## config.mk

```make
export PLATFORM = ihp-sg13g2
export DESIGN_NAME = apb_master
export DESIGN_NICKNAME = d
export VERILOG_FILES = /design/src/rtl/apb_master.sv
export SDC_FILE = /design/constraint.sdc
export NUM_CORES = 1
export LEC_CHECK = 0
export ABC_AREA = 1
export BUFFER_PORTS_ARGS = -buffer_cell sg13g2_buf_2
export CORE_AREA = 17 17 193 196
export DETAILED_ROUTE_END_ITERATION = 8
export DIE_AREA = 0 0 210 213
export PLACE_DENSITY_LB_ADDON = 0.2
export REMOVE_ABC_BUFFERS = 1
export SETUP_SLACK_MARGIN = 0.5
export SKIP_LAST_GASP = 1
export SYNTH_ARGS = -nofsm -noshare
export SYNTH_HDL_FRONTEND = slang
export SYNTH_SLANG_ARGS = --single-unit
```

## constraint.sdc

```tcl
create_clock -name PCLK -period 4.3 [get_ports PCLK]
set_input_delay 0.215 -clock PCLK [delete_from_list [all_inputs] [get_ports PCLK]]
set_output_delay 0.215 -clock PCLK [all_outputs]
set_load 0.01 [all_outputs]
```

## src/rtl/apb_master.sv

```systemverilog
// Single-outstanding APB3 requester: valid/ready command in, valid/ready response out.
// Optional transfer/error counters are enabled with `define APB_MASTER_STATS_EN.
module apb_master #(
  parameter int                ADDR_W         = 32,
  parameter int                DATA_W         = 32,
  parameter int unsigned       TIMEOUT_CYCLES = 64,
  parameter logic [DATA_W-1:0] TO_RDATA       = '0
) (
  input  logic              PCLK,
  input  logic              PRESET,
  input  logic              cmd_valid,
  output logic              cmd_ready,
  input  logic              cmd_write,
  input  logic [ADDR_W-1:0] cmd_addr,
  input  logic [DATA_W-1:0] cmd_wdata,
  output logic              rsp_valid,
  input  logic              rsp_ready,
  output logic [DATA_W-1:0] rsp_rdata,
  output logic              rsp_err,
  output logic              rsp_timeout,
  output logic              PSEL,
  output logic              PENABLE,
  output logic              PWRITE,
  output logic [ADDR_W-1:0] PADDR,
  output logic [DATA_W-1:0] PWDATA,
  input  logic [DATA_W-1:0] PRDATA,
  input  logic              PREADY,
  input  logic              PSLVERR
`ifdef APB_MASTER_STATS_EN
  ,
  output logic [31:0]       stat_xfers,
  output logic [31:0]       stat_errs
`endif
);

  typedef enum logic [1:0] {IDLE, SETUP, ACCESS, RESP} state_t;

  state_t            state_q, state_d;
  logic              cmd_ready_d, psel_d, penable_d, pwrite_d;
  logic [ADDR_W-1:0] paddr_d;
  logic [DATA_W-1:0] pwdata_d, rdata_d;
  logic              rvalid_d, rerr_d, rto_d;
  logic [31:0]       wd_cnt, wd_d;

  always_comb begin
    state_d     = state_q;
    cmd_ready_d = cmd_ready;
    psel_d      = PSEL;
    penable_d   = PENABLE;
    pwrite_d    = PWRITE;
    paddr_d     = PADDR;
    pwdata_d    = PWDATA;
    rvalid_d    = rsp_valid;
    rdata_d     = rsp_rdata;
    rerr_d      = rsp_err;
    rto_d       = rsp_timeout;
    wd_d        = wd_cnt;
    case (state_q)
      IDLE: if (cmd_valid) begin
        state_d     = SETUP;
        cmd_ready_d = 1'b0;
        psel_d      = 1'b1;
        penable_d   = 1'b0;
        pwrite_d    = cmd_write;
        paddr_d     = cmd_addr;
        pwdata_d    = cmd_write ? cmd_wdata : '0;
      end
      SETUP: begin
        state_d   = ACCESS;
        penable_d = 1'b1;
      end
      ACCESS: begin
        // PREADY takes priority over a watchdog expiry on the same edge
        if (PREADY) begin
          state_d   = RESP;
          psel_d    = 1'b0;
          penable_d = 1'b0;
          rvalid_d  = 1'b1;
          rdata_d   = PWRITE ? '0 : PRDATA;
          rerr_d    = PSLVERR;
          rto_d     = 1'b0;
        end else begin
          wd_d = wd_cnt + 32'd1;
          if (TIMEOUT_CYCLES != 0 && wd_d == TIMEOUT_CYCLES) begin
            state_d   = RESP;
            psel_d    = 1'b0;
            penable_d = 1'b0;
            rvalid_d  = 1'b1;
            rdata_d   = TO_RDATA;
            rerr_d    = 1'b1;
            rto_d     = 1'b1;
          end
        end
      end
      RESP: if (rsp_ready) begin
        state_d     = IDLE;
        cmd_ready_d = 1'b1;
        rvalid_d    = 1'b0;
        wd_d        = '0;
      end
      default: state_d = IDLE;
    endcase
  end

  always_ff @(posedge PCLK) begin
    if (PRESET) begin
      state_q     <= IDLE;
      cmd_ready   <= 1'b1;
      PSEL        <= 1'b0;
      PENABLE     <= 1'b0;
      PWRITE      <= 1'b0;
      PADDR       <= '0;
      PWDATA      <= '0;
      rsp_valid   <= 1'b0;
      rsp_rdata   <= '0;
      rsp_err     <= 1'b0;
      rsp_timeout <= 1'b0;
      wd_cnt      <= '0;
    end else begin
      state_q     <= state_d;
      cmd_ready   <= cmd_ready_d;
      PSEL        <= psel_d;
      PENABLE     <= penable_d;
      PWRITE      <= pwrite_d;
      PADDR       <= paddr_d;
      PWDATA      <= pwdata_d;
      rsp_valid   <= rvalid_d;
      rsp_rdata   <= rdata_d;
      rsp_err     <= rerr_d;
      rsp_timeout <= rto_d;
      wd_cnt      <= wd_d;
    end
  end

`ifdef APB_MASTER_STATS_EN
  // Saturating counters, one step per response handshake
  always_ff @(posedge PCLK) begin
    if (PRESET) begin
      stat_xfers <= '0;
      stat_errs  <= '0;
    end else if (rsp_valid && rsp_ready) begin
      if (stat_xfers != 32'hFFFF_FFFF) stat_xfers <= stat_xfers + 32'd1;
      if (rsp_err && stat_errs != 32'hFFFF_FFFF) stat_errs <= stat_errs + 32'd1;
    end
  end
`endif

endmodule

```

==> results of run 1 <==
path summary, 6_finish.rpt:
kind / cells after the start / slack, ns / end
worst max register to register: 21 / 0.98 / rsp_rdata[6]
worst min register to register: 2 / 0.28 / PADDR[20]
worst min-delay path: 3 / 0.04 / PWDATA[2]
worst max-delay path: 21 / 0.98 / rsp_rdata[6]
placed cells by master, fill, tap and decap left out, drive strengths merged:
cell,instances
xnor2,6
a21oi,65
nor2b,5
inv,79
a21o,1
nand2,137
o21ai,36
nor2,130
and2,1
buf,317
a22oi,41
xor2,3
a221oi,2
tiehi,137
dfrbpq,137
nor3,15
nand4,7
nand2b,4
nand3,56
through the flow:
stage,hold slack (ns),setup WS (ns)
final,0.0379,0.981
after global routing,0.00621,0.597
after CTS,0.00709,0.993
after detailed placement,0.278,0.991
after global placement,0.275,1.11
after floorplan,0.268,1.49
power groups by stage:
stage / Clock, mW / Combinational (mW) / Sequential [mW]
after floorplan: 0 / 0.118 / 1.86
after global placement: 0 / 0.260 / 1.85
after detailed placement: 0 / 0.261 / 1.85
after CTS: 1.60 / 0.262 / 1.84
after global routing: 1.67 / 0.292 / 1.84
final: 1.58 / 0.260 / 1.84
cells by family (layout without fill, tap and decap cells):
group	Yosys count	in the layout	share of synthesized area [%]
simple gates	355	355	24.9
compound gates	145	145	11.5
flops	137	137	55.2
buf+inv	118	396	7.23
xor+xnor	9	9	1.08
other cells	1	137	0.0597
registers in the layout (all words and copies together) (netlist names):
| name | cells |
|---|---|
| wd_cnt | 32 |
| PENABLE | 1 |
| cmd_ready | 1 |
| rsp_timeout | 1 |
| PWRITE | 1 |
| state_q | 2 |
| PSEL | 1 |
| PADDR | 32 |
| PWDATA | 32 |
| rsp_rdata | 32 |
| rsp_valid | 1 |
| rsp_err | 1 |
worst max-delay path: cells and delay by family, from the launching register on:
family | cells | cell delay [ns]
buf+inv | 3 | 0.53
flops | 1 | 0.22
xor+xnor | 1 | 0.12
simple gates | 17 | 2.34
layer usage:
layer / wire (um) / vias to the layer above / part of all wire (%) / track usage (%)
Metal5: 2 / - / 0.0076 / 0
Metal4: 401 / 2 / 1.5 / 0
Metal3: 11800 / 60 / 45 / 12.7
Metal2: 14000 / 2660 / 53 / 19.3
Metal1: - / 3296 / - / -
Yosys cell counts, drive strengths merged (2+ instances only):
master | count | area share [%]
dfrbpq | 137 | 55
nand2 | 137 | 8.3
nor2 | 130 | 9.6
inv | 70 | 3.2
a21oi | 65 | 4.9
nand3 | 56 | 4.2
buf | 48 | 4.0
a22oi | 41 | 3.7
o21ai | 36 | 2.7
nor3 | 15 | 1.4
nand4 | 7 | 0.63
xnor2 | 6 | 0.72
nor2b | 5 | 0.37
nand2b | 4 | 0.30
xor2 | 3 | 0.36
a221oi | 2 | 0.24
area by class of cell:
cell class / count / area share (%)
Multi-Input combinational cell: 509 / 27.6
Timing Repair Buffer: 268 / 14.0
Clock inverter: 9 / 0.296
Sequential cell: 137 / 40.6
Tie cell: 137 / 6.02
Clock buffer: 49 / 9.10
Inverter: 70 / 2.38
==> flow_metrics.tcl, run 1 <==
set metrics [dict create \
    critPathKind "flop to flop" \
    antenna_found_initial 0 \
    vias_per_cell 5.10 \
    post_cts_resized 0 \
    internal_power_mw 3.02 \
    layout.cells.non_filler 1179 \
    die_w_um 210 \
    taps 0 \
    core_area_um2 30500 \
    sw_frac_of_total_pct 17.8 \
    power.total_mw 3.68 \
    synthFlopType "dfrbpq_1" \
    endpoint_kind "flop" \
    yosys_warnings 1 \
    regToRegStartpoint "wd_cnt[0]" \
    stdcell_area_um2 16500 \
    drive_gt1_share_pct 27.6 \
    pwr-share-seq_pct 49.9 \
    fin_util_pct 54.1 \
    cp.required_ns 4.55 \
    period_share_pct 77.2 \
    relSlewSlack_pct 85.5 \
    ys_ff_latch 137 \
    ys_seq_area_share_pct 55.2 \
    cts_tree "done" \
    setup_viol 0 \
    tns_ns 0 \
    fillCellCount 1784 \
    critical-path-max-stage-delay_ns 0.28 \
    hold_buffers 0 \
    drv_fanout 1 \
    cts.sinks 137 \
    cts_root_buf "buf_8" \
    cp_max_fo 8 \
    finClkSkew_ns 0.00792 \
    grt_overflow_total 0 \
    synthCells 765 \
    clockBufferDepth 3 \
    first_pass_iters 4 \
    hold_viol_final 0 \
    path_cells "nand2_2 -> nor3_2 -> nand4_1 -> nor3_2 -> nand4_1 -> nor3_2 -> nand4_1 -> nor3_2 -> nand4_1 -> nor2_2 -> xnor2_1 -> nand2_1 -> nor2_2 -> nand3_1 -> nand2_2 -> nand2_2 -> inv_8 -> buf_1 -> buf_1 -> nor2_2 -> nor2_2" \
    grt_usage_pct 7.81 \
    drv_slew 0 \
    cts_setup_buffers 0 \
    crit_arrival_ns 3.57 \
    die_area_um2 44700 \
    drt_wl_total_um 26200 \
    start_util_pct 39.8 \
    syn_area_um2 12200 \
    drc 0 \
    layout-area-overhead-vs-synth_pct 36.0 \
    rows 46 \
    placed_cells 1121 \
    path_clk_slew_ns 0.03 \
    portBuffers 205 \
    power.share.clock_pct 43.0 \
    p_sw_mw 0.656 \
    h-tree-depth 5 \
    drtIter0Drc 255 \
    grt_pass1_vias 6202 \
    multi_input_area_um2 4560 \
    crit_start "wd_cnt[0]" \
    cp-start-kind "flop" \
    grt_max_degree 17 \
    outcome "complete, but fails checks" \
    antenna_cells 0 \
    hold_class "primary input to flop" \
    violations "max-fanout violations" \
    via_count 6018 \
    tightest_slew_ns 0.365 \
    holdCritStartpoint "cmd_wdata[2]" \
    fp.dieH_um 213 \
    cp_slowest_cell "nand4_1" \
    syn_area_per_cell_um2 15.9 \
    vdd_ir_drop_max_mv 2.57 \
    synthDistinctLibCells 26 \
    drv_cap 0 \
    wl_per_cell_um 22.2 \
    detail-route-antenna-nets 0 \
    dp_hpwl_um 20600 \
    clk_latency_ns 0.37 \
    leakagePower_nw 962 \
    ios 206 \
    rsz0062_at_grt "no" \
    p_comb_share_pct 7.1 \
    fin_crit_ns 3.32 \
    grt_pass1_wl_um 40400 \
    placed_cell_area_um2 15000 \
    seq_area_um2 6710 \
    finalNetCount 1275 \
    fmax_mhz 301 \
    cts_made_buffers 49 \
    power.density_nw_per_um2 223 \
    finalWeightedCongestion 0.539 \
]
Note: power is estimated with default switching activity, not from simulation.
==> run 2: changes to the inputs <==
==> constraint.sdc (replaced) <==
create_clock -name PCLK -period 3.15 [get_ports PCLK]
set_input_delay 0.1575 -clock PCLK [delete_from_list [all_inputs] [get_ports PCLK]]
set_output_delay 0.1575 -clock PCLK [all_outputs]
set_load 0.01 [all_outputs]
==> flow_metrics.tcl, run 2 (same netlist as run 1, synthesis figures left out) <==
set metrics [dict create \
    outcome "complete, but fails checks" \
    violations "max-fanout violations" \
    fmax_mhz 361 \
    clockBufferDepth 3 \
    cp.required_ns 3.40 \
    die_area_um2 44700 \
    final_cell_mix "buf_2, tiehi, dfrbpq_1" \
    period_share_pct 88.0 \
    worst-r2r-cell-count 26 \
    p_sw_mw 0.911 \
    first_pass_iters 4 \
    antenna_found_initial 0 \
    fillCellCount 1613 \
    grt_pass1_wl_um 43200 \
    cts.sinks 137 \
    rows 46 \
    reg2reg_to "rsp_timeout" \
    clk_latency_ns 0.37 \
    rrSetupSlack_ns 0.38 \
    setup_viol 0 \
    wl_per_cell_um 22.0 \
    finalWeightedCongestion 0.538 \
    tns_ns 0 \
    final_common_cell "buf_2" \
    cp_max_fo 4 \
    grt_overflow_total 0 \
    drt_wl_total_um 28700 \
    metal4_length_um 902 \
    drv_fanout 1 \
    antenna_cells 0 \
    cts_made_buffers 49 \
    finalNetCount 1399 \
    via_count 6571 \
    crit_buf_inv 8 \
    die_w_um 210 \
    drv_cap 0 \
    start_util_pct 39.8 \
    grt_max_degree 17 \
    grt_pass1_vias 6735 \
    power.share.clock_pct 42.3 \
    placed_cells 1125 \
    metal3_length_um 12300 \
    power.density_nw_per_um2 276 \
    drive_gt1_share_pct 27.9 \
    hold_end "state_q[0]" \
    vias_per_cell 5.04 \
    drc 0 \
    path_common_cell "buf_1" \
    path_clk_slew_ns 0.03 \
    finClkSkew_ns 0.00847 \
    holdCritStartpoint "rsp_ready" \
    crit_arrival_ns 3.02 \
    core_area_um2 30500 \
    rsz0062_at_grt "yes" \
    detail-route-antenna-nets 0 \
    cp-start-kind "flop" \
    cts_root_buf "buf_8" \
    drv_slew 0 \
    vdd_ir_drop_max_mv 3.67 \
    internal_power_mw 4.20 \
    h-tree-depth 5 \
    drtIter0Drc 291 \
    layout.cells.non_filler 1303 \
    portBuffers 205 \
    leakagePower_nw 890 \
    taps 0 \
    fp.dieH_um 213 \
    pwr-share-seq_pct 49.1 \
    endpoint_kind "flop" \
    holdPathStages 4 \
    grt_usage_pct 8.35 \
    critPathKind "flop to flop" \
    dp_hpwl_um 20600 \
    critical-path-max-stage-delay_ns 0.21 \
    path_delay_family "simple AND/OR/NAND/NOR gates" \
    sw_frac_of_total_pct 17.8 \
    hold_viol_final 0 \
    fin_crit_ns 2.77 \
    hold_class "primary input to flop" \
    layout-area-overhead-vs-synth_pct 52.3 \
    tightest_slew_ns 0.339 \
    relSlewSlack_pct 86.5 \
    p_comb_share_pct 8.6 \
    cts_tree "done" \
    ios 206 \
    cp_slowest_cell "dfrbpq_1" \
    metal2Wirelength_um 15500 \
    regToRegStartpoint "wd_cnt[0]" \
]
-- run 2: changes by cell type in the layout (fill, tap and decap cells not counted), sizes merged --
cell and delta:
dlygate4sd3 +67, buf +57
-- run 2: worst max path at each step --
stage | slack [ns] | start | cells past startpoint | to
finish | 0.38 | wd_cnt[0] | 26 | rsp_timeout
global route | 0.17 | wd_cnt[3] | 26 | rsp_timeout
CTS | 0.45 | wd_cnt[3] | 26 | rsp_rdata[26]
detailed placement | 0.20 | wd_cnt[3] | 21 | rsp_rdata[5]
global placement | 0.28 | wd_cnt[3] | 21 | rsp_rdata[4]
floorplan | 0.34 | wd_cnt[3] | 19 | rsp_rdata[28]
-- run 2: per-stage QoR --
stage / total power [mW] / util (%) / hold WS, ns / area, um^2 / worst slack, ns
2_1_floorplan: 2.70 / - / 0.210 / 12700 / 0.336
4_1_cts: 5.12 / 59.5 / 0.00844 / 18200 / 0.455
3_5_place_dp: 2.88 / 49.1 / 0.277 / 15000 / 0.197
6_report: 5.11 / 60.6 / 0.0321 / 18500 / 0.377
5_1_grt: 5.27 / 60.6 / 0.0175 / 18500 / 0.168
3_3_place_gp: 2.88 / 49.1 / 0.274 / 15000 / 0.276
-- run 2: power by group through the flow --
stage | clock (mW) | combinational, mW | sequential, mW
global route | 2.28 | 0.483 | 2.51
global placement | 0 | 0.356 | 2.52
floorplan | 0 | 0.161 | 2.54
detailed placement | 0 | 0.357 | 2.53
CTS | 2.19 | 0.423 | 2.51
finish | 2.16 | 0.440 | 2.51
-- run 2: area by class of cell --
class	count	area (um^2)	share of cell area [%]
Inverter	70	394	2.13
Clock inverter	9	49.0	0.265
Sequential cell	137	6710	36.3
Tie cell	137	994	5.37
Multi-Input combinational cell	509	4640	25.1
Clock buffer	49	1500	8.13
Timing Repair Buffer	392	4210	22.8
-- run 2: worst min-delay path, stage by stage --
cell	delay [ns]
buf_2	0.05
inv_1	0.05
nand2_1	0.05
a21oi_1	0.06
-- run 2: repair_timing --
item,in CTS,in global routing
endpoints found under the setup margin,32,39
endpoints found under the hold margin,68,0
setup buffers,43,10
hold buffers,67,0
gates resized for setup,32,31
pin swaps,15,53
-- run 2: layer usage --
metal | vias up | GRT usage [%] | share of wire (%)
Metal5 | - | 0 | 0
Metal4 | 0 | 0.210 | 3.1
Metal3 | 129 | 13.0 | 43
Metal2 | 2888 | 21.1 | 54
Metal1 | 3554 | - | -
==> run 3: changes to the inputs <==
--- a/config.mk
+++ b/config.mk
@@ -11,7 +11,6 @@
 export DETAILED_ROUTE_END_ITERATION = 8
 export DIE_AREA = 0 0 210 213
 export PLACE_DENSITY_LB_ADDON = 0.2
-export REMOVE_ABC_BUFFERS = 1
 export SETUP_SLACK_MARGIN = 0.5
 export SKIP_LAST_GASP = 1
 export SYNTH_ARGS = -nofsm -noshare
==> flow_metrics.tcl, run 3 (same netlist as run 1, synthesis figures left out) <==
set metrics [dict create \
    period_share_pct 101 \
    cts_root_buf "buf_8" \
    fin_crit_ns 3.18 \
    grt_overflow_total 0 \
    whs_ns 0.0188 \
    portBuffers 205 \
    stdcell_area_um2 18700 \
    vdd_ir_drop_max_mv 4.17 \
    finalNetCount 1451 \
    cts_made_buffers 49 \
    ios 206 \
    cts_tree "done" \
    placed_cells 1124 \
    via_count 6969 \
    drv_fanout 1 \
    drc 0 \
    endpoint_kind "flop" \
    outcome "complete, but fails checks" \
    layout-area-overhead-vs-synth_pct 53.6 \
    wl_per_cell_um 22.5 \
    violations "max-fanout violations, negative setup slack" \
    start_util_pct 39.8 \
    relSlewSlack_pct 89.4 \
    hold_class "primary input to flop" \
    fp.dieH_um 213 \
    clockBufferDepth 3 \
    finClkSkew_ns 0.00780 \
    clk_latency_ns 0.37 \
    cp_max_fo 3 \
    finalWeightedCongestion 0.586 \
    power.density_nw_per_um2 273 \
    vias_per_cell 5.14 \
    cts.sinks 137 \
    die_area_um2 44700 \
    leakagePower_nw 881 \
    core_area_um2 30500 \
    hold_viol_final 0 \
    drv_cap 0 \
    power.total_mw 5.09 \
    rows 46 \
    fillCellCount 1585 \
    grt_max_degree 17 \
    final_cell_mix "buf_2, buf_1, tiehi" \
    tightest_slew_ns 0.267 \
    antenna_found_initial 0 \
    die_w_um 210 \
    use_metal2_pct 22.1 \
    path_clk_slew_ns 0.03 \
    h-tree-depth 5 \
    placed_cell_area_um2 15000 \
    critical-path-max-stage-delay_ns 0.19 \
    rsz0062_at_grt "yes" \
    final_common_cell "buf_2" \
    grt_pass1_wl_um 45700 \
    path_common_cell "buf_1" \
    fmax_mhz 315 \
    grt_usage_pct 8.79 \
    use_metal4_pct 0.350 \
    worst_slack_ns -0.0273 \
    grt_pass1_vias 6935 \
    cp.required_ns 3.38 \
    first_pass_iters 4 \
    cp_slowest_cell "dfrbpq_2" \
    rrSetupSlack_ns -0.03 \
    drtIter0Drc 392 \
    dp_hpwl_um 21400 \
    crit_arrival_ns 3.41 \
    critPathKind "flop to flop" \
    drt_wl_total_um 30400 \
    antenna_cells 0 \
    drive_gt1_share_pct 27.1 \
    detail-route-antenna-nets 0 \
    drv_slew 0 \
    busiest_layer "Metal2" \
    tns_ns -0.0406 \
    setup_viol 2 \
    cp-start-kind "flop" \
    grt_util_metal3_pct 13.8 \
    taps 0 \
    layout.cells.non_filler 1355 \
]
-- run 3: cell count changes in the layout (fill, tap and decap cells not counted), sizes merged --
cell and delta:
buf +55, dlygate4sd3 -3
-- run 3: critical path: cells and delay by family, from the launching register on --
family | cells | cell delay (ns)
buf+inv | 34 | 2.37
simple gates | 3 | 0.34
flops | 1 | 0.19
compound gates | 2 | 0.13
-- run 3: final cells by class --
cell class	instances	area [um^2]	area share, %
Clock buffer	49	1500	8.06
Timing Repair Buffer	444	4380	23.5
Clock inverter	9	49.0	0.262
Inverter	70	396	2.12
Multi-Input combinational cell	509	4620	24.8
Sequential cell	137	6720	36.0
Tie cell	137	994	5.33
-- run 3: report_power, final --
part | switching (mW) | internal, mW
clock | 0.639 | 1.51
combinational | 0.230 | 0.197
sequential | 0.0360 | 2.47
-- run 3: per-stage QoR --
stage / setup slack [ns] / utilization, %
2_1_floorplan: 0.550 / -
3_3_place_gp: 0.283 / 49.1
3_5_place_dp: 0.201 / 49.1
4_1_cts: 0.434 / 59.9
5_1_grt: -0.260 / 61.1
6_report: -0.0273 / 61.1
-- run 3: timing repair --
action / in CTS / in global routing
pin swaps: 16 / 7
endpoints found under the hold margin: 60 / 2
endpoints found under the setup margin: 36 / 41
hold buffers: 62 / 2
gates resized for setup: 38 / 12
setup buffers: 69 / 40
-- run 3: final timing paths --
kind,end,depth (start not counted),startpoint
worst min register to register,PADDR[6],2,PADDR[6]
worst max register to register,wd_cnt[7],39,wd_cnt[3]
worst min-delay path,PWRITE,3,cmd_write
worst max-delay path,wd_cnt[7],39,wd_cnt[3]
-- run 3: metal layers --
metal   routed length (um)  part of all wire (%)
Metal5                   8                 0.026
Metal2               15800                    52
Metal4                1300                   4.3
Metal3               13400                    44
